### src/rtl/ctrl_pkg.sv
// Shared definitions for the multicycle control FSM: opcodes, branch funct3 codes,
// state encoding and opcode classification helpers.
package ctrl_pkg;

    localparam logic [6:0] OP_R      = 7'b0110011;
    localparam logic [6:0] OP_I      = 7'b0010011;
    localparam logic [6:0] OP_LOAD   = 7'b0000011;
    localparam logic [6:0] OP_STORE  = 7'b0100011;
    localparam logic [6:0] OP_BRANCH = 7'b1100011;
    localparam logic [6:0] OP_JAL    = 7'b1101111;
    localparam logic [6:0] OP_JALR   = 7'b1100111;
    localparam logic [6:0] OP_LUI    = 7'b0110111;
    localparam logic [6:0] OP_AUIPC  = 7'b0010111;

    localparam logic [2:0] F3_BEQ  = 3'b000;
    localparam logic [2:0] F3_BNE  = 3'b001;
    localparam logic [2:0] F3_BLT  = 3'b100;
    localparam logic [2:0] F3_BGE  = 3'b101;
    localparam logic [2:0] F3_BLTU = 3'b110;
    localparam logic [2:0] F3_BGEU = 3'b111;

    typedef enum logic [2:0] {
        S_FETCH  = 3'd0,
        S_DECODE = 3'd1,
        S_EXEC   = 3'd2,
        S_MEM    = 3'd3,
        S_WB     = 3'd4,
        S_TRAP   = 3'd5,
        S_ERR    = 3'd6
    } state_t;

    function automatic logic op_known(input logic [6:0] op);
        case (op)
            OP_R, OP_I, OP_LOAD, OP_STORE, OP_BRANCH,
            OP_JAL, OP_JALR, OP_LUI, OP_AUIPC: op_known = 1'b1;
            default:                           op_known = 1'b0;
        endcase
    endfunction

    // Classes that retire with a register-file write.
    function automatic logic op_writes(input logic [6:0] op);
        case (op)
            OP_R, OP_I, OP_LOAD, OP_JAL,
            OP_JALR, OP_LUI, OP_AUIPC: op_writes = 1'b1;
            default:                   op_writes = 1'b0;
        endcase
    endfunction

endpackage

### src/rtl/branch_cmp.sv
// Combinational branch condition evaluator; sign bit is XLEN-1 for any width.
module branch_cmp
    import ctrl_pkg::*;
#(
    parameter int XLEN = 32
) (
    input  logic [XLEN-1:0] i_rs1,
    input  logic [XLEN-1:0] i_rs2,
    input  logic [2:0]      i_funct3,
    output logic            taken
);

    logic w_eq;
    logic w_lt;
    logic w_ltu;

    assign w_eq  = (i_rs1 == i_rs2);
    assign w_lt  = ($signed(i_rs1) < $signed(i_rs2));
    assign w_ltu = (i_rs1 < i_rs2);

    always_comb begin
        case (i_funct3)
            F3_BEQ:  taken = w_eq;
            F3_BNE:  taken = ~w_eq;
            F3_BLT:  taken = w_lt;
            F3_BGE:  taken = ~w_lt;
            F3_BLTU: taken = w_ltu;
            F3_BGEU: taken = ~w_ltu;
            default: taken = 1'b0;
        endcase
    end

endmodule

### src/rtl/mc_ctrl.sv
// Multicycle control unit with memory-wait watchdog and sticky bus error.
// Optional CTRL_ILLEGAL_TRAP_EN routes unknown opcodes through a TRAP state.
module mc_ctrl
    import ctrl_pkg::*;
#(
    parameter int XLEN     = 32,
    parameter int WAIT_MAX = 15
) (
    input  logic            clk,
    input  logic            rst,
    input  logic [6:0]      operation,
    input  logic [2:0]      funct3,
    input  logic [6:0]      funct7,
    input  logic [XLEN-1:0] data_rs1,
    input  logic [XLEN-1:0] data_rs2,
    output logic            imem_req,
    input  logic            imem_ready,
    output logic            dmem_req,
    input  logic            dmem_ready,
    output logic            ir_we,
    output logic            pc_we,
    output logic            wr_en,
    output logic            load_en,
    output logic            store_en,
    output logic            jmp_en,
    output logic            jmpr_en,
    output logic            jmpb_en,
    output logic            sub_ctrl,
    output logic            shift_ctrl,
    output logic            bus_err,
    output logic            trap,
    output logic [2:0]      state
);

    localparam int             CW      = (WAIT_MAX < 1) ? 1 : $clog2(WAIT_MAX + 1);
    localparam logic [CW-1:0]  W_LIMIT = CW'(WAIT_MAX);

    state_t        r_state;
    logic [CW-1:0] r_wait;
    logic          r_bus_err;
    logic [6:0]    r_opcode;
    logic [2:0]    r_funct3;
    logic [6:0]    r_funct7;

    logic w_rdy;
    logic w_timeout;
    logic w_taken;
    logic w_is_r;
    logic w_is_i;
    logic w_is_load;
    logic w_is_store;

    assign w_is_r     = (r_opcode == OP_R);
    assign w_is_i     = (r_opcode == OP_I);
    assign w_is_load  = (r_opcode == OP_LOAD);
    assign w_is_store = (r_opcode == OP_STORE);

    // Ready only counts while the matching request is outstanding.
    assign w_rdy     = ((r_state == S_FETCH) & imem_ready) | ((r_state == S_MEM) & dmem_ready);
    assign w_timeout = (r_wait == W_LIMIT) & ~w_rdy;

    branch_cmp #(.XLEN(XLEN)) u_branch_cmp (
        .i_rs1    (data_rs1),
        .i_rs2    (data_rs2),
        .i_funct3 (r_funct3),
        .taken    (w_taken)
    );

    // State sequencing, wait watchdog and instruction field capture.
    always_ff @(posedge clk or posedge rst) begin
        if (rst) begin
            r_state   <= S_FETCH;
            r_wait    <= '0;
            r_bus_err <= 1'b0;
            r_opcode  <= 7'd0;
            r_funct3  <= 3'd0;
            r_funct7  <= 7'd0;
        end else begin
            case (r_state)
                S_FETCH: begin
                    if (w_rdy) begin
                        r_state <= S_DECODE;
                    end else if (w_timeout) begin
                        r_state   <= S_ERR;
                        r_bus_err <= 1'b1;
                    end else begin
                        r_wait <= r_wait + CW'(1);
                    end
                end
                S_DECODE: begin
                    r_opcode <= operation;
                    r_funct3 <= funct3;
                    r_funct7 <= funct7;
`ifdef CTRL_ILLEGAL_TRAP_EN
                    r_state  <= op_known(operation) ? S_EXEC : S_TRAP;
`else
                    r_state  <= S_EXEC;
`endif
                end
                S_EXEC: begin
                    if (w_is_load | w_is_store) begin
                        r_state <= S_MEM;
                        r_wait  <= '0;
                    end else begin
                        r_state <= S_WB;
                    end
                end
                S_MEM: begin
                    if (w_rdy) begin
                        r_state <= w_is_store ? S_FETCH : S_WB;
                        r_wait  <= '0;
                    end else if (w_timeout) begin
                        r_state   <= S_ERR;
                        r_bus_err <= 1'b1;
                    end else begin
                        r_wait <= r_wait + CW'(1);
                    end
                end
                S_WB: begin
                    r_state <= S_FETCH;
                    r_wait  <= '0;
                end
`ifdef CTRL_ILLEGAL_TRAP_EN
                S_TRAP: begin
                    r_state <= S_FETCH;
                    r_wait  <= '0;
                end
`endif
                S_ERR: begin
                    r_state <= S_ERR;
                end
                default: begin
                    r_state   <= S_ERR;
                    r_bus_err <= 1'b1;
                end
            endcase
        end
    end

    // Control decode from registered state/opcode; handshake pulses follow ready.
    always_comb begin
        imem_req   = 1'b0;
        dmem_req   = 1'b0;
        ir_we      = 1'b0;
        pc_we      = 1'b0;
        wr_en      = 1'b0;
        load_en    = 1'b0;
        store_en   = 1'b0;
        jmp_en     = 1'b0;
        jmpr_en    = 1'b0;
        jmpb_en    = 1'b0;
        sub_ctrl   = 1'b0;
        shift_ctrl = 1'b0;
        trap       = 1'b0;
        if (rst) begin
            imem_req = 1'b0;
        end else begin
            case (r_state)
                S_FETCH: begin
                    imem_req = 1'b1;
                    ir_we    = imem_ready;
                end
                S_EXEC: begin
                    sub_ctrl   = w_is_r & (r_funct7 == 7'b0100000);
                    shift_ctrl = r_funct7[5] & (r_funct3[1:0] == 2'b01) & (w_is_r | w_is_i);
                    jmp_en     = (r_opcode == OP_JAL);
                    jmpr_en    = (r_opcode == OP_JALR);
                    jmpb_en    = (r_opcode == OP_BRANCH) & w_taken;
                end
                S_MEM: begin
                    dmem_req = 1'b1;
                    load_en  = w_is_load;
                    store_en = w_is_store;
                    pc_we    = w_is_store & dmem_ready;
                end
                S_WB: begin
                    wr_en = op_writes(r_opcode);
                    pc_we = 1'b1;
                end
`ifdef CTRL_ILLEGAL_TRAP_EN
                S_TRAP: begin
                    trap  = 1'b1;
                    pc_we = 1'b1;
                end
`endif
                default: begin
                    trap = 1'b0;
                end
            endcase
        end
    end

    assign bus_err = r_bus_err;
    assign state   = r_state;

endmodule

### config.mk
export PLATFORM = asap7
export DESIGN_NAME = mc_ctrl
export DESIGN_NICKNAME = d
export VERILOG_FILES = /design/src/rtl/ctrl_pkg.sv /design/src/rtl/branch_cmp.sv /design/src/rtl/mc_ctrl.sv
export SDC_FILE = /design/constraint.sdc
export NUM_CORES = 1
export LEC_CHECK = 0
export ABC_AREA = 1
export BUFFER_PORTS_ARGS = -buffer_cell BUFx2_ASAP7_75t_R
export CORE_MARGIN = 1
export CORE_UTILIZATION = 61
export CORNER = TC
export CTS_BUF_LIST = BUFx8_ASAP7_75t_R
export CTS_CLUSTER_SIZE = 12
export DETAILED_ROUTE_END_ITERATION = 6
export GPL_ROUTABILITY_DRIVEN = 1
export PLACE_DENSITY = 0.88
export SYNTH_ARGS = -nofsm -noshare
export SYNTH_HDL_FRONTEND = slang
export SYNTH_HIERARCHICAL = 1
export SYNTH_MINIMUM_KEEP_SIZE = 0
export SYNTH_SLANG_ARGS = --single-unit
### constraint.sdc
# times in ps, capacitances in fF
create_clock -name clk -period 490 [get_ports clk]
set_clock_uncertainty 15 [all_clocks]
set_input_delay 49 -clock clk [delete_from_list [all_inputs] [get_ports clk]]
set_output_delay 49 -clock clk [all_outputs]
set_load 2 [all_outputs]
### asap7_excerpts/config.mk
# Some lines of asap7/config.mk
# The design's config.mk overrides what is set with ?=.
export DONT_USE_CELLS          = *x1p*_ASAP7* *xp*_ASAP7*
export DONT_USE_CELLS          += SDF* ICG*
export MIN_ROUTING_LAYER       ?= M2
export MIN_CLK_ROUTING_LAYER   ?= M4
export MAX_ROUTING_LAYER       ?= M7
### asap7_excerpts/tech.lef
# Some lines of asap7/lef/asap7_tech_1x_201209.lef
LAYER M1
  TYPE ROUTING ;
  DIRECTION VERTICAL ;
  PITCH 0.036 ;
  WIDTH 0.018 ;
END M1
LAYER M2
  TYPE ROUTING ;
  DIRECTION HORIZONTAL ;
  WIDTH 0.018 ;
  PITCH 0.045 0.036 ;
END M2
LAYER M3
  TYPE ROUTING ;
  DIRECTION VERTICAL ;
  PITCH 0.036 ;
  WIDTH 0.018 ;
END M3
LAYER M4
  TYPE ROUTING ;
  DIRECTION HORIZONTAL ;
  PITCH 0.048 ;
  WIDTH 0.024 ;
END M4
LAYER M5
  TYPE ROUTING ;
  DIRECTION VERTICAL ;
  PITCH 0.048 ;
  WIDTH 0.024 ;
END M5
LAYER M6
  TYPE ROUTING ;
  DIRECTION HORIZONTAL ;
  PITCH 0.064 ;
  WIDTH 0.032 ;
END M6
LAYER M7
  TYPE ROUTING ;
  DIRECTION VERTICAL ;
  PITCH 0.064 ;
  WIDTH 0.032 ;
  TYPE ROUTING ;
  DIRECTION VERTICAL ;
END M7
# Some lines of asap7/lef/asap7sc7p5t_28_R_1x_220121a.lef
SITE asap7sc7p5t
  CLASS CORE ;
  SIZE 0.054 BY 0.270 ;
END asap7sc7p5t
### asap7_excerpts/setRC.tcl
# Some lines of asap7/setRC.tcl
# Resistance in kohm and capacitance in fF, per um of wire. Final timing uses extracted values instead.
set_layer_rc -layer M2 -resistance 4.62311E-02 -capacitance 1.84542E-01
set_layer_rc -layer M3 -resistance 3.63251E-02 -capacitance 1.53955E-01
set_layer_rc -layer M4 -resistance 2.03083E-02 -capacitance 1.89434E-01
set_layer_rc -layer M5 -resistance 1.93005E-02 -capacitance 1.71593E-01
set_layer_rc -layer M6 -resistance 1.18619E-02 -capacitance 1.76146E-01
set_layer_rc -layer M7 -resistance 1.25311E-02 -capacitance 1.47030E-01
set_wire_rc -signal -resistance 3.23151E-02 -capacitance 1.73323E-01
set_wire_rc -clock -resistance 5.13971E-02 -capacitance 1.44549E-01
### asap7_excerpts/cells.lib
/* Parts of the Liberty data used for synthesis and timing (excerpt, values as in the source).
   Cells: for some kinds of gate, the type with the most total area after synthesis of run 1. Some
   cells of the worst setup path after synthesis of run 1 are included. Some of that path's arcs
   have their delay table, with only the index points near the path's slews and loads. Where several
   tables fit an arc's edges, the slowest sets its delay; tables that set no delay on this path are
   left out. Further tables are examples, with their first few index points only. Units and nominal
   conditions, the same in each file, are given once. Other cells, attributes and tables are
   omitted. */
/* asap7/lib/NLDM/asap7sc7p5t_AO_RVT_TT_nldm_211120.lib.gz */
library (asap7sc7p5t_AO_RVT_TT_nldm_211120) {
  delay_model : table_lookup;
  capacitive_load_unit (1,ff);
  leakage_power_unit : "1pW";
  time_unit : "1ps";
  voltage_unit : "1V";
  nom_temperature : 25;
  nom_voltage : 0.7;
  operating_conditions (PVT_0P7V_25C) {
    process : 1;
    temperature : 25;
    voltage : 0.7;
  }
  cell (AOI21x1_ASAP7_75t_R) {
    area : 0.11664;
    leakage_power () {
      value : 126.959;
    }
    pin (Y) {
      direction : output;
      function : "(!A1 * !B) + (!A2 * !B)";
      max_capacitance : 23.04;
    }
    pin (A1) {
      direction : input;
      capacitance : 1.11252;
      rise_capacitance : 1.09883;
      fall_capacitance : 1.11252;
    }
    pin (A2) {
      direction : input;
      capacitance : 0.963289;
      rise_capacitance : 0.963289;
      fall_capacitance : 0.962465;
    }
    pin (B) {
      direction : input;
      capacitance : 1.13437;
      rise_capacitance : 1.13437;
      fall_capacitance : 1.1324;
    }
  }
}
/* asap7/lib/NLDM/asap7sc7p5t_OA_RVT_TT_nldm_211120.lib.gz */
library (asap7sc7p5t_OA_RVT_TT_nldm_211120) {
  lu_table_template (delay_template_7x7_x1) {
    variable_1 : input_net_transition;
    variable_2 : total_output_net_capacitance;
  }
  cell (OAI21x1_ASAP7_75t_R) {
    area : 0.11664;
    leakage_power () {
      value : 140.085;
    }
    pin (Y) {
      direction : output;
      function : "(!A1 * !A2) + (!B)";
      max_capacitance : 46.08;
      timing () {
        related_pin : "A1";
        timing_sense : negative_unate;
        timing_type : combinational;
        cell_rise (delay_template_7x7_x1) {
          index_1 ("5, 10, 20");
          index_2 ("0.72, 1.44");
          values ( \
            "10.3316, 13.1814", \
            "11.8486, 14.727", \
            "14.9952, 18.023" \
          );
        }
      }
    }
    pin (A1) {
      direction : input;
      capacitance : 1.1124;
      rise_capacitance : 1.1124;
      fall_capacitance : 1.09705;
    }
    pin (A2) {
      direction : input;
      capacitance : 0.952497;
      rise_capacitance : 0.952497;
      fall_capacitance : 0.952422;
    }
    pin (B) {
      direction : input;
      capacitance : 1.25069;
      rise_capacitance : 1.24855;
      fall_capacitance : 1.25069;
    }
  }
}
/* asap7/lib/NLDM/asap7sc7p5t_SEQ_RVT_TT_nldm_220123.lib */
library (asap7sc7p5t_SEQ_RVT_TT_nldm_220123) {
  power_lut_template (passive_power_template_7x1) {
    variable_1 : input_transition_time;
  }
  cell (DFFASRHQNx1_ASAP7_75t_R) {
    area : 0.37908;
    leakage_power () {
      value : 288.555;
    }
    pin (QN) {
      direction : output;
      function : "IQN";
      max_capacitance : 46.08;
    }
    pin (CLK) {
      direction : input;
      capacitance : 0.462899;
      rise_capacitance : 0.462899;
      fall_capacitance : 0.461096;
      internal_power () {
        when : "(!D * !RESETN * !SETN * !QN)";
        rise_power (passive_power_template_7x1) {
          index_1 ("5, 10, 20");
          values ( \
            "0.267014, 0.264108, 0.259228" \
          );
        }
      }
    }
    pin (D) {
      direction : input;
      capacitance : 0.561679;
      rise_capacitance : 0.561679;
      fall_capacitance : 0.558755;
    }
    pin (RESETN) {
      direction : input;
      capacitance : 0.73979;
      rise_capacitance : 0.73979;
      fall_capacitance : 0.737324;
    }
    pin (SETN) {
      direction : input;
      capacitance : 1.07945;
      rise_capacitance : 1.07724;
      fall_capacitance : 1.07945;
    }
    ff (IQN,IQNN) {
      clear : "!SETN";
      clocked_on : "CLK";
      next_state : "!D";
      preset : "!RESETN";
    }
  }
}
/* asap7/lib/NLDM/asap7sc7p5t_SIMPLE_RVT_TT_nldm_211120.lib.gz */
library (asap7sc7p5t_SIMPLE_RVT_TT_nldm_211120) {
  lu_table_template (delay_template_7x7_x1) {
    variable_1 : input_net_transition;
    variable_2 : total_output_net_capacitance;
  }
  cell (NAND2x1_ASAP7_75t_R) {
    area : 0.08748;
    leakage_power () {
      value : 91.2355;
    }
    pin (Y) {
      direction : output;
      function : "(!A) + (!B)";
      max_capacitance : 46.08;
      timing () {
        related_pin : "A";
        timing_sense : negative_unate;
        timing_type : combinational;
        cell_fall (delay_template_7x7_x1) {
          index_1 ("10, 20");
          index_2 ("0.72, 1.44");
          values ( \
            "8.81233, 10.9406", \
            "10.6367, 13.1409" \
          );
        }
      }
    }
    pin (A) {
      direction : input;
      capacitance : 0.990183;
      rise_capacitance : 0.990183;
      fall_capacitance : 0.953971;
    }
    pin (B) {
      direction : input;
      capacitance : 0.990331;
      rise_capacitance : 0.988843;
      fall_capacitance : 0.990331;
    }
  }
  cell (NOR2x1_ASAP7_75t_R) {
    area : 0.08748;
    leakage_power () {
      value : 82.0628;
    }
    pin (Y) {
      direction : output;
      function : "(!A * !B)";
      max_capacitance : 46.08;
    }
    pin (A) {
      direction : input;
      capacitance : 1.00136;
      rise_capacitance : 0.963743;
      fall_capacitance : 1.00136;
    }
    pin (B) {
      direction : input;
      capacitance : 1.01718;
      rise_capacitance : 1.01718;
      fall_capacitance : 1.01471;
    }
  }
  cell (NOR2x2_ASAP7_75t_R) {
    area : 0.1458;
    pin (Y) {
      direction : output;
      function : "(!A * !B)";
      max_capacitance : 92.16;
      timing () {
        related_pin : "B";
        timing_sense : negative_unate;
        timing_type : combinational;
        cell_fall (delay_template_7x7_x1) {
          index_1 ("20, 40");
          index_2 ("2.88, 5.76");
          values ( \
            "14.945, 20.0166", \
            "19.7415, 26.3428" \
          );
        }
      }
    }
    pin (A) {
      direction : input;
      capacitance : 1.93079;
      rise_capacitance : 1.86264;
      fall_capacitance : 1.93079;
    }
    pin (B) {
      direction : input;
      capacitance : 2.05083;
      rise_capacitance : 2.05083;
      fall_capacitance : 2.04352;
    }
  }
  cell (XNOR2x2_ASAP7_75t_R) {
    area : 0.16038;
    pin (Y) {
      direction : output;
      function : "(A * B) + (!A * !B)";
      max_capacitance : 92.16;
      timing () {
        related_pin : "B";
        timing_sense : negative_unate;
        timing_type : combinational;
        when : "!A";
        cell_fall (delay_template_7x7_x1) {
          index_1 ("5, 10, 20");
          index_2 ("2.88, 5.76, 11.52");
          values ( \
            "37.7838, 43.7251, 54.0229", \
            "39.2336, 45.1802, 55.4651", \
            "41.883, 47.8217, 58.1077" \
          );
        }
      }
    }
    pin (A) {
      direction : input;
      capacitance : 0.972655;
      rise_capacitance : 0.968393;
      fall_capacitance : 0.972655;
    }
    pin (B) {
      direction : input;
      capacitance : 0.940348;
      rise_capacitance : 0.940348;
      fall_capacitance : 0.83577;
    }
  }
}
# The excerpt's cells in the synthesized netlist of run 1
# synth_cell_usage
cell	count	total_area_um2
DFFASRHQNx1	25	9.477
NAND2x1	83	7.261
OAI21x1	42	4.899
NOR2x1	54	4.724
AOI21x1	37	4.316
XNOR2x2	13	2.085
NOR2x2	7	1.021
other types (30)	219	20.004
total	480	53.786

# Slew, load and delay along the worst setup path after synthesis of run 1
# No wires, ideal clock.
# synth_launch
path_type	in2out
port_arrival_ps	49.0
# synth_arcs
cell	arc	edge_in_out	in_slew_ps	load_cap_fF	cell_delay_ps	t_out_ps
XNOR2x2	B to Y	rise to fall	0.0	2.91	36.4	85.4
NAND2x1	A to Y	fall to rise	17.0	1.02	15.9	101.3
NOR2x1	B to Y	rise to fall	17.4	0.99	12.1	113.4
NAND2x1	B to Y	fall to rise	15.1	2.05	17.5	130.9
NOR2x2	B to Y	rise to fall	25.9	3.74	18.0	148.9
INVx2	A to Y	fall to rise	21.2	2.25	13.4	162.3
AOI21x1	B to Y	rise to fall	15.2	1.10	10.8	173.1
OAI21x1	A1 to Y	fall to rise	14.9	0.99	14.5	187.6
NAND2x1	A to Y	rise to fall	17.8	1.21	11.9	199.5
NAND3x1	B to Y	fall to rise	14.4	0.55	14.8	214.3
AND4x1	B to Y	rise to rise	18.1	2.00	37.7	252.0
# synth_path_end
arrival_time_ps	252.0
t_required_ps	426.0
path_slack_ps	174.0

==> results.sh, run 1 <==
export IMPL_cts_hold_buf=0
export IMPL_synth_adder_area_share_pct=0.732
export IMPL_routed_wl_um=968
export IMPL_dieHeight_um=11.4
export IMPL_place_hpwl_um=876
export IMPL_yosys_area_top_type="DFFASRHQNx1"
export IMPL_max_slew_margin_rel_pct=67.9
export IMPL_crit_type="input port to primary output"
export IMPL_synth_common_cells="INVx1, NAND2x1, NOR2x1"
export IMPL_finalHoldViolations=0
export IMPL_cts_buffers=3
export IMPL_max_vdd_ir_drop_mv=2.24
export IMPL_finalNonFillerCells=673
export IMPL_cts_sinks=25
export IMPL_htree_levels=1
export IMPL_finalWeightedCongestion=0.557
export IMPL_rows=34
export IMPL_end_kind="primary output"
export IMPL_final_setup_tns_ps=0
export IMPL_postRouteAntennaNets=0
export IMPL_post_cts_resized=0
export IMPL_fin_crit_sh_pct=76.0
export IMPL_min_period_ps=372
export IMPL_leakage_nw=44.9
export IMPL_m4WireLength_um=104
export IMPL_yosys_area_share_xor_xnor_pct=13.6
export IMPL_synth_top_area_share_pct=17.6
export IMPL_async_reset_ff_share_pct=100
export IMPL_cts_tree="built"
export IMPL_top_layer="M5"
export IMPL_tightest_slew_ps=103
export IMPL_final_nets=691
export IMPL_slew_viol_final=0
export IMPL_final_core_util_pct=74.9
export IMPL_diodes=0
export IMPL_status="finished, final reports clean"
export IMPL_drcViolationCount=0
export IMPL_io_buffers=100
export IMPL_ys_types=37
export IMPL_clockBufferDepth=2
export IMPL_io_pin_count=102
export IMPL_num_fill_cells=476
export IMPL_grt_pass1_vias=4154
export IMPL_max_cap_violations=0
export IMPL_grt_max_degree=35
export IMPL_holdWs_ps=8.69
export IMPL_dp_cells=669
export IMPL_ys_ff_latch=25
export IMPL_required_ps=426
export IMPL_vias=4008
export IMPL_clockRootBuffer="BUFx8"
export IMPL_first_iter_violations=34
export IMPL_powerDensity_nw_per_um2=7190
export IMPL_cts_setup_buffers=0
export IMPL_cts_reportedPaths_clkPinSlew_ps=18
export IMPL_crit_path_start_kind="input port"
export IMPL_clock_fmax_mhz=2690
export IMPL_via_per_inst=5.96
export IMPL_gr_total_overflow=0
export IMPL_setup_viol=0
export IMPL_yosysWarnings=33
export IMPL_ys_flop_type="DFFASRHQNx1"
export IMPL_core_area_sq_um=85.8
export IMPL_synth_comb_area_leader="simple AND/OR/NAND/NOR gates"
export IMPL_post_drt_wl_per_cell_um=1.44
export IMPL_synth_compound_area_share_pct=22.3
export IMPL_grt_pass1_wl_mm=1.68
export IMPL_insertion_delay_ps=47
export IMPL_wl_m3_um=488
export IMPL_area_delta_synth_final_pct=19.5
export IMPL_start_util_pct=62.7
export IMPL_die_w_um=11.4
export IMPL_m2_length_um=330
export IMPL_seq_area_frac_synth_pct=17.6
export IMPL_synth_simple_gate_area_share_pct=36.6
export IMPL_rsz0062_at_grt="false"
export IMPL_crit_fanout=3
export IMPL_multiInputGateArea_sq_um=39.4
export IMPL_hold_path_class="input port to flip-flop"
export IMPL_dieArea_sq_um=130
export IMPL_crit_arrival_ps=308
export IMPL_syn_cell_area_sq_um=53.8
export IMPL_register_area_sq_um=9.48
export IMPL_syn_avg_cell_area_sq_um=0.112
export IMPL_ys_top_cells_by_area="DFFASRHQNx1, NAND2x1, OAI21x1"
export IMPL_grtUsageTotal_pct=9.66
export IMPL_firstDrtPassIters=4
export IMPL_yosysMostFrequentCell="INVx1"
export IMPL_syn_inst=480
export IMPL_drive_above_1_share_pct=33.4
## final timing paths
path                               from           to  slack (ps)  depth (start not counted)
min reg2reg                     bus_err      bus_err          42                          1
min in group asynchronous           rst     state[0]          10                          2
max                        data_rs2[14]      jmpb_en         118                         13
max reg2reg                    state[1]     state[1]         208                          6
min                        operation[2]  r_opcode[2]           9                          2
max in group asynchronous           rst    r_wait[1]         373                          3
## report_power, final
| group | total [W] | switching, W | internal, W |
|---|---|---|---|
| sequential | 0.000136 | 0.0000327 | 0.000103 |
| combinational | 0.000286 | 0.000159 | 0.000127 |
| clock | 0.0000403 | 0.0000189 | 0.0000215 |
| total | 0.000462 | 0.000210 | 0.000252 |
## cells in the final DEF, fill, tap and decap left out, drive strengths merged
cell / Yosys / layout
NAND3: 7 / 7
XOR2: 12 / 12
OAI21: 42 / 42
XNOR2: 32 / 32
OR3: 4 / 4
INV: 92 / 93
AOI21: 37 / 37
NOR2: 61 / 61
AO22: 1 / 1
AND2: 20 / 20
AND3: 13 / 13
OR2: 3 / 3
AO21: 1 / 1
TIELO: 1 / 1
BUF: 5 / 105
TIEHI: 1 / 25
DFFASRHQN: 25 / 25
NOR3: 1 / 1
OAI22: 2 / 2
OR5: 1 / 1
AND5: 1 / 1
OA21: 22 / 22
AND4: 3 / 3
MAJ: 3 / 3
NAND2: 90 / 90
## cell families after synthesis
| logic type | after synthesis |
|---|---|
| AOI/OAI and AO/OA | 105 |
| other | 2 |
| DFF | 25 |
| xor gates and xnor gates | 44 |
| buffers and inverters | 97 |
| and+or+nand+nor | 204 |
| adders and majority gates | 3 |
## stage by stage
step                setup slack, ps  total power [W]  instance area [sq um]
CTS                             117         0.000463                   64.3
finish                          118         0.000462                   64.3
global route                    103         0.000480                   64.3
detailed placement              121         0.000422                   63.7
global placement                124         0.000417                   63.7
floorplan                       174         0.000378                   54.8
## worst max-delay path, stage by stage
cell     delay (ps)
BUFx2            19
XNOR2x1          29
NAND2x2          24
NOR2x2           21
NAND2x2          23
NOR2x2           18
INVx2            10
OAI21x1          10
AOI21x1          15
AOI21x1          14
NAND3x1          15
AND4x1           33
BUFx2            24
## sequential cells by signal, indices dropped and copies added, names as in the netlist
name	count
r_funct7	7
r_opcode	7
r_wait	4
r_funct3	3
state	3
bus_err	1
## area by class of cell
class / count / area share, %
clock buffer: 3 / 0.817
clock inverter: 1 / 0.0907
inverter: 92 / 6.56
multi-input combinational: 356 / 61.3
sequential: 25 / 14.7
tap: 68 / 3.09
tie: 26 / 1.77
timing repair buffer: 102 / 11.6
## layer usage
metal	global-route usage, %	vias to the layer above
M1	-	1677
M2	20.2	2081
M3	21.3	203
M4	2.71	47
M5	2.48	0
M6	0	0
M7	0	-
No activity file was read; power rests on OpenSTA's default activity.
==> inputs of run 2 (changes only) <==
- ABC_AREA: 1 -> 0
- CORE_UTILIZATION: 61 -> 49
- PLACE_DENSITY: 0.88 -> 0.78
- clock period: 490 -> 330 ps (I/O delays scaled with it)
==> results.sh, run 2 <==
export IMPL_p_comb_share_pct=62.8
export IMPL_yosysWarnings=33
export IMPL_postRouteAntennaNets=0
export IMPL_r2r_start="state[0]"
export IMPL_dieHeight_um=11.3
export IMPL_fin_crit_sh_pct=118
export IMPL_leakage_nw=47.6
export IMPL_violations="setup timing"
export IMPL_ys_ff_latch=25
export IMPL_required_ps=282
export IMPL_firstDrtPassIters=4
export IMPL_critical_path_startpoint="data_rs1[27]"
export IMPL_syn_cell_area_sq_um=42.2
export IMPL_min_period_ps=390
export IMPL_cts_reportedPaths_clkPinSlew_ps=17
export IMPL_syn_avg_cell_area_sq_um=0.121
export IMPL_yosys_area_top_type="DFFASRHQNx1"
export IMPL_layout_common_cells="BUFx2, BUFx3, INVx1"
export IMPL_place_hpwl_um=792
export IMPL_setup_viol=1
export IMPL_core_area_sq_um=84.8
export IMPL_ys_top_cells_by_area="DFFASRHQNx1, XNOR2x2, MAJx2"
export IMPL_layout_commonest_cell="BUFx2"
export IMPL_htree_levels=1
export IMPL_die_w_um=11.3
export IMPL_max_vdd_ir_drop_mv=7.15
export IMPL_finalNonFillerCells=620
export IMPL_max_slew_margin_rel_pct=74.7
export IMPL_clockBufferDepth=2
export IMPL_clock_fmax_mhz=2560
export IMPL_reg2reg_to="r_wait[3]"
export IMPL_reg2reg_depth=6
export IMPL_ys_flop_type="DFFASRHQNx1"
export IMPL_crit_type="input port to primary output"
export IMPL_intPower_w=0.000409
export IMPL_cts_tree="built"
export IMPL_final_nets=638
export IMPL_yosysMostFrequentCell="INVx1"
export IMPL_rrSetupSlack_ps=44
export IMPL_finalWeightedCongestion=0.559
export IMPL_finalHoldViolations=0
export IMPL_rsz0062_at_grt="true"
export IMPL_status="finished, violations left"
export IMPL_io_pin_count=102
export IMPL_insertion_delay_ps=46
export IMPL_seq_area_frac_synth_pct=22.5
export IMPL_end_kind="primary output"
export IMPL_layout_setup_ws_ps=-60.1
export IMPL_crit_fanout=3
export IMPL_grt_pass1_vias=3884
export IMPL_rows=34
export IMPL_swShare_pct=38.2
export IMPL_hold_path_class="input port to asynchronous set/reset pin"
export IMPL_powerDensity_nw_per_um2=11000
export IMPL_routed_wl_um=938
export IMPL_pwr_share_seq_pct=28.3
export IMPL_gr_total_overflow=0
export IMPL_syn_inst=349
export IMPL_grt_max_degree=35
export IMPL_drcViolationCount=0
export IMPL_reg_top3="r_funct7: 7 flops, r_opcode: 7 flops, r_wait: 4 flops"
export IMPL_vias=3803
export IMPL_io_buffers=100
export IMPL_cts_sinks=25
export IMPL_crit_path_start_kind="input port"
export IMPL_grtUsageTotal_pct=9.11
export IMPL_dieArea_sq_um=127
export IMPL_crit_arrival_ps=342
export IMPL_synth_common_cells="INVx1, NAND2x1, OA21x2"
export IMPL_first_iter_violations=60
export IMPL_slew_viol_final=0
export IMPL_synth_top_area_share_pct=22.5
export IMPL_clockRootBuffer="BUFx8"
export IMPL_switching_power_w=0.000253
export IMPL_diodes=0
export IMPL_grt_pass1_wl_mm=1.56
export IMPL_power_frac_clock_pct=8.9
export IMPL_max_cap_violations=0
export IMPL_area_delta_synth_final_pct=42.2
export IMPL_async_reset_ff_share_pct=100
export IMPL_post_drt_wl_per_cell_um=1.51
export IMPL_start_util_pct=49.8
export IMPL_ys_types=45
export IMPL_final_core_util_pct=70.8
export IMPL_dp_cells=585
export IMPL_tightest_slew_ps=81.1
export IMPL_via_per_inst=6.13
export IMPL_drive_above_1_share_pct=57.1
export IMPL_cts_buffers=3
run 2: cell count changes in the layout (fill, tap and decap cells not counted), moves of 11 or more:
| cell | delta |
|---|---|
| MAJx2 | +20 |
| BUFx3 | +72 |
| XNOR2x2 | +11 |
| AO21x1 | +22 |
| AOI21x1 | -33 |
| XNOR2x1 | -13 |
| INVx1 | -32 |
| XOR2x2 | -12 |
| NOR2x1 | -45 |
| OAI21x1 | -40 |
| NAND2x1 | -52 |
run 2: power by group through the flow:
| stage | sequential, W | clock, W | combinational [W] |
|---|---|---|---|
| after floorplan | 0.000189 | 0 | 0.000299 |
| after global placement | 0.000200 | 0 | 0.000352 |
| after detailed placement | 0.000201 | 0 | 0.000357 |
| after CTS | 0.000193 | 0.0000593 | 0.000379 |
| after global routing | 0.000190 | 0.0000614 | 0.000433 |
| final | 0.000187 | 0.0000591 | 0.000415 |
run 2: layout make-up:
cell class / instances / area (sq um)
clock inverter: 1 / 0.0437
tap: 68 / 1.98
sequential: 25 / 9.48
clock buffer: 3 / 0.525
inverter: 56 / 2.51
multi-input combinational: 256 / 29.2
tie: 26 / 1.14
fill: 455 / 24.8
timing repair buffer: 185 / 15.1
run 2: timing repair:
item,in CTS,in global routing
hold endpoints to repair,17,0
hold buffers,17,0
pin swaps,15,5
gates resized for setup,14,9
endpoints found under the setup margin,2,6
setup buffers,4,10
run 2: worst max path at each step:
stage	end	cells after the start	slack (ps)
2_1_floorplan	jmpb_en	10	-25
3_3_place_gp	jmpb_en	12	-67
3_5_place_dp	jmpb_en	12	-71
4_1_cts	jmpb_en	12	-62
5_1_grt	jmpb_en	12	-69
6_report	jmpb_en	12	-60
run 2: metrics by stage:
stage	TNS [ps]	area, sq um	power (W)	setup slack (ps)	hold WS (ps)
2_1_floorplan	-24.9	43.2	0.000489	-24.9	28.7
3_3_place_gp	-66.7	56.3	0.000552	-66.7	44.4
3_5_place_dp	-71.3	56.3	0.000558	-71.3	45.2
4_1_cts	-62.1	58.8	0.000631	-62.1	11.1
5_1_grt	-68.6	60.0	0.000684	-68.6	11.2
6_report	-60.1	60.0	0.000661	-60.1	8.77
run 2: layer usage:
metal,global-route usage [%],wire [um],vias to the layer above
M1,-,-,1567
M2,17.6,308,1966
M3,20.3,484,223
M4,3.33,101,47
M5,2.82,44,0
M6,0,0,0
M7,0,0,-
run 2: logic make-up after synthesis:
kind of cell	share of synthesized area, %
AND/OR/NAND/NOR	27.0
AO/OA/AOI/OAI	23.0
buffers and inverters	8.22
XOR/XNOR	12.0
flip-flops	22.5
adder cells (fa/ha/maj)	7.15
other	0.207
run 2: worst max-delay path, stage by stage:
cell	delay, ps
BUFx12f	13
XNOR2x2	28
AND4x1	37
AND4x1	38
AND3x4	33
AND5x2	33
INVx2	7
OA31x2	27
XOR2x1	26
OAI22x1	14
AND4x1	32
BUFx3	20
==> inputs of run 3 (changes only) <==
- CORE_MARGIN: 1 -> 2
- REMOVE_ABC_BUFFERS: default -> 1
==> results.sh, run 3 (synthesis gave the netlist of run 2 again) <==
export IMPL_status="finished, violations left"
export IMPL_violations="setup timing"
export IMPL_max_vdd_ir_drop_mv=5.44
export IMPL_layout_common_cells="BUFx2, BUFx3, INVx1"
export IMPL_postRouteAntennaNets=0
export IMPL_routed_wl_mm=1.03
export IMPL_switching_power_w=0.000253
export IMPL_swShare_pct=38.4
export IMPL_grt_m2_usage_pct=13.2
export IMPL_min_period_ps=389
export IMPL_clockBufferDepth=2
export IMPL_insertion_delay_ps=45
export IMPL_cts_sinks=25
export IMPL_grtUsagem3_pct=14.1
export IMPL_hold_path_class="input port to asynchronous set/reset pin"
export IMPL_post_drt_wl_per_cell_um=1.66
export IMPL_rrSetupSlack_ps=44
export IMPL_leakage_nw=47.7
export IMPL_via_per_inst=6.19
export IMPL_drcViolationCount=0
export IMPL_intPower_w=0.000407
export IMPL_crit_arrival_ps=341
export IMPL_crit_path_start_kind="input port"
export IMPL_dpl_worst_slack_ps=-74.9
export IMPL_gr_total_overflow=0
export IMPL_finalHoldViolations=0
export IMPL_htree_levels=1
export IMPL_dpl_cell_area_sq_um=56.5
export IMPL_crit_type="input port to primary output"
export IMPL_rsz0062_at_grt="true"
export IMPL_grtUsageTotal_pct=6.86
export IMPL_power_frac_clock_pct=9.0
export IMPL_slew_viol_final=0
export IMPL_dieHeight_um=13.3
export IMPL_fin_crit_sh_pct=118
export IMPL_area_delta_synth_final_pct=42.5
export IMPL_core_area_sq_um=81.8
export IMPL_grt_max_degree=35
export IMPL_rows=33
export IMPL_final_nets=641
export IMPL_start_util_pct=51.6
export IMPL_grtUsagem4_pct=3.26
export IMPL_end_kind="primary output"
export IMPL_required_ps=282
export IMPL_place_hpwl_um=891
export IMPL_firstDrtPassIters=4
export IMPL_dieArea_sq_um=176
export IMPL_clock_fmax_mhz=2570
export IMPL_dp_cells=586
export IMPL_pwr_share_seq_pct=28.4
export IMPL_p_comb_share_pct=62.6
export IMPL_clockRootBuffer="BUFx8"
export IMPL_vias=3844
export IMPL_io_buffers=100
export IMPL_grt_pass1_wl_mm=1.68
export IMPL_setup_viol=1
export IMPL_cts_reportedPaths_clkPinSlew_ps=17
export IMPL_tightest_slew_ps=83.6
export IMPL_max_cap_violations=0
export IMPL_fin_area_sq_um=60.1
export IMPL_busiest_layer="M3"
export IMPL_crit_fanout=2
export IMPL_cts_tree="built"
export IMPL_drive_above_1_share_pct=57.7
export IMPL_power_w=0.000660
export IMPL_cts_buffers=3
export IMPL_powerDensity_nw_per_um2=11000
export IMPL_die_w_um=13.3
export IMPL_layout_commonest_cell="BUFx2"
export IMPL_grt_pass1_vias=3825
export IMPL_first_iter_violations=56
export IMPL_reg_top3="r_funct7: 7 flops, r_opcode: 7 flops, r_wait: 4 flops"
export IMPL_diodes=0
export IMPL_max_slew_margin_rel_pct=73.9
export IMPL_io_pin_count=102
export IMPL_finalWeightedCongestion=0.564
export IMPL_layout_setup_ws_ps=-59.3
export IMPL_finalNonFillerCells=621
## run 3: layout make-up
cell class                      instances  area (sq um)
Fill cell                             454          21.7
Tap cell                               66          1.92
Tie cell                               26          1.14
Timing Repair Buffer                  188          15.3
Clock inverter                          1        0.0583
Sequential cell                        25          9.48
Multi-Input combinational cell        256          29.2
Inverter                               56          2.52
Clock buffer                            3         0.525
## run 3: power groups by stage
stage / clock network [W] / registers [W] / logic, W
3_3_place_gp: 0 / 0.000199 / 0.000355
3_5_place_dp: 0 / 0.000199 / 0.000360
4_1_cts: 0.0000595 / 0.000190 / 0.000390
2_1_floorplan: 0 / 0.000203 / 0.000265
6_report: 0.0000592 / 0.000188 / 0.000414
5_1_grt: 0.0000619 / 0.000191 / 0.000432
## run 3: worst paths after layout
kind	cells after the start	from	end
min reg2reg	1	r_wait[3]	r_wait[3]
max	12	data_rs2[18]	jmpb_en
max reg2reg	6	state[0]	r_wait[3]
max in group asynchronous	3	rst	state[1]
min in group clk	3	operation[0]	r_opcode[0]
min	3	rst	r_funct7[5]
## run 3: metal layers
metal	routed length [um]	part of all wire [%]	vias up
M1	-	-	1571
M2	345	33	1991
M3	494	48	230
M4	133	13	50
M5	57	5.5	2
M6	0	0	0
M7	0	0	-
## run 3: critical path, stage by stage
cell and delay (ps):
BUFx3 14, XNOR2x2 33, OA21x2 18, AO32x1 31, AO222x2 40, MAJx2 28
NAND3x1 13, OA211x2 29, XNOR2x2 36, OAI22x1 14, AND4x1 30, BUFx3 20
## run 3: metrics by stage
step | TNS, ps | util (%) | hold WS, ps
6_report | -59.3 | 73.5 | 7.17
3_3_place_gp | -72.4 | 69.1 | 44.1
5_1_grt | -69.6 | 73.5 | 11.5
3_5_place_dp | -74.9 | 69.1 | 45.3
2_1_floorplan | -375 | - | 28.7
4_1_cts | -61.6 | 72.7 | 10.3
## run 3: timing repair
item                                    CTS  global route
hold buffers                             17             0
pin swaps                                20             5
resized for setup                        17             6
endpoints found under the setup margin    3             6
setup buffers                             7             7
hold endpoints to repair                 17             0
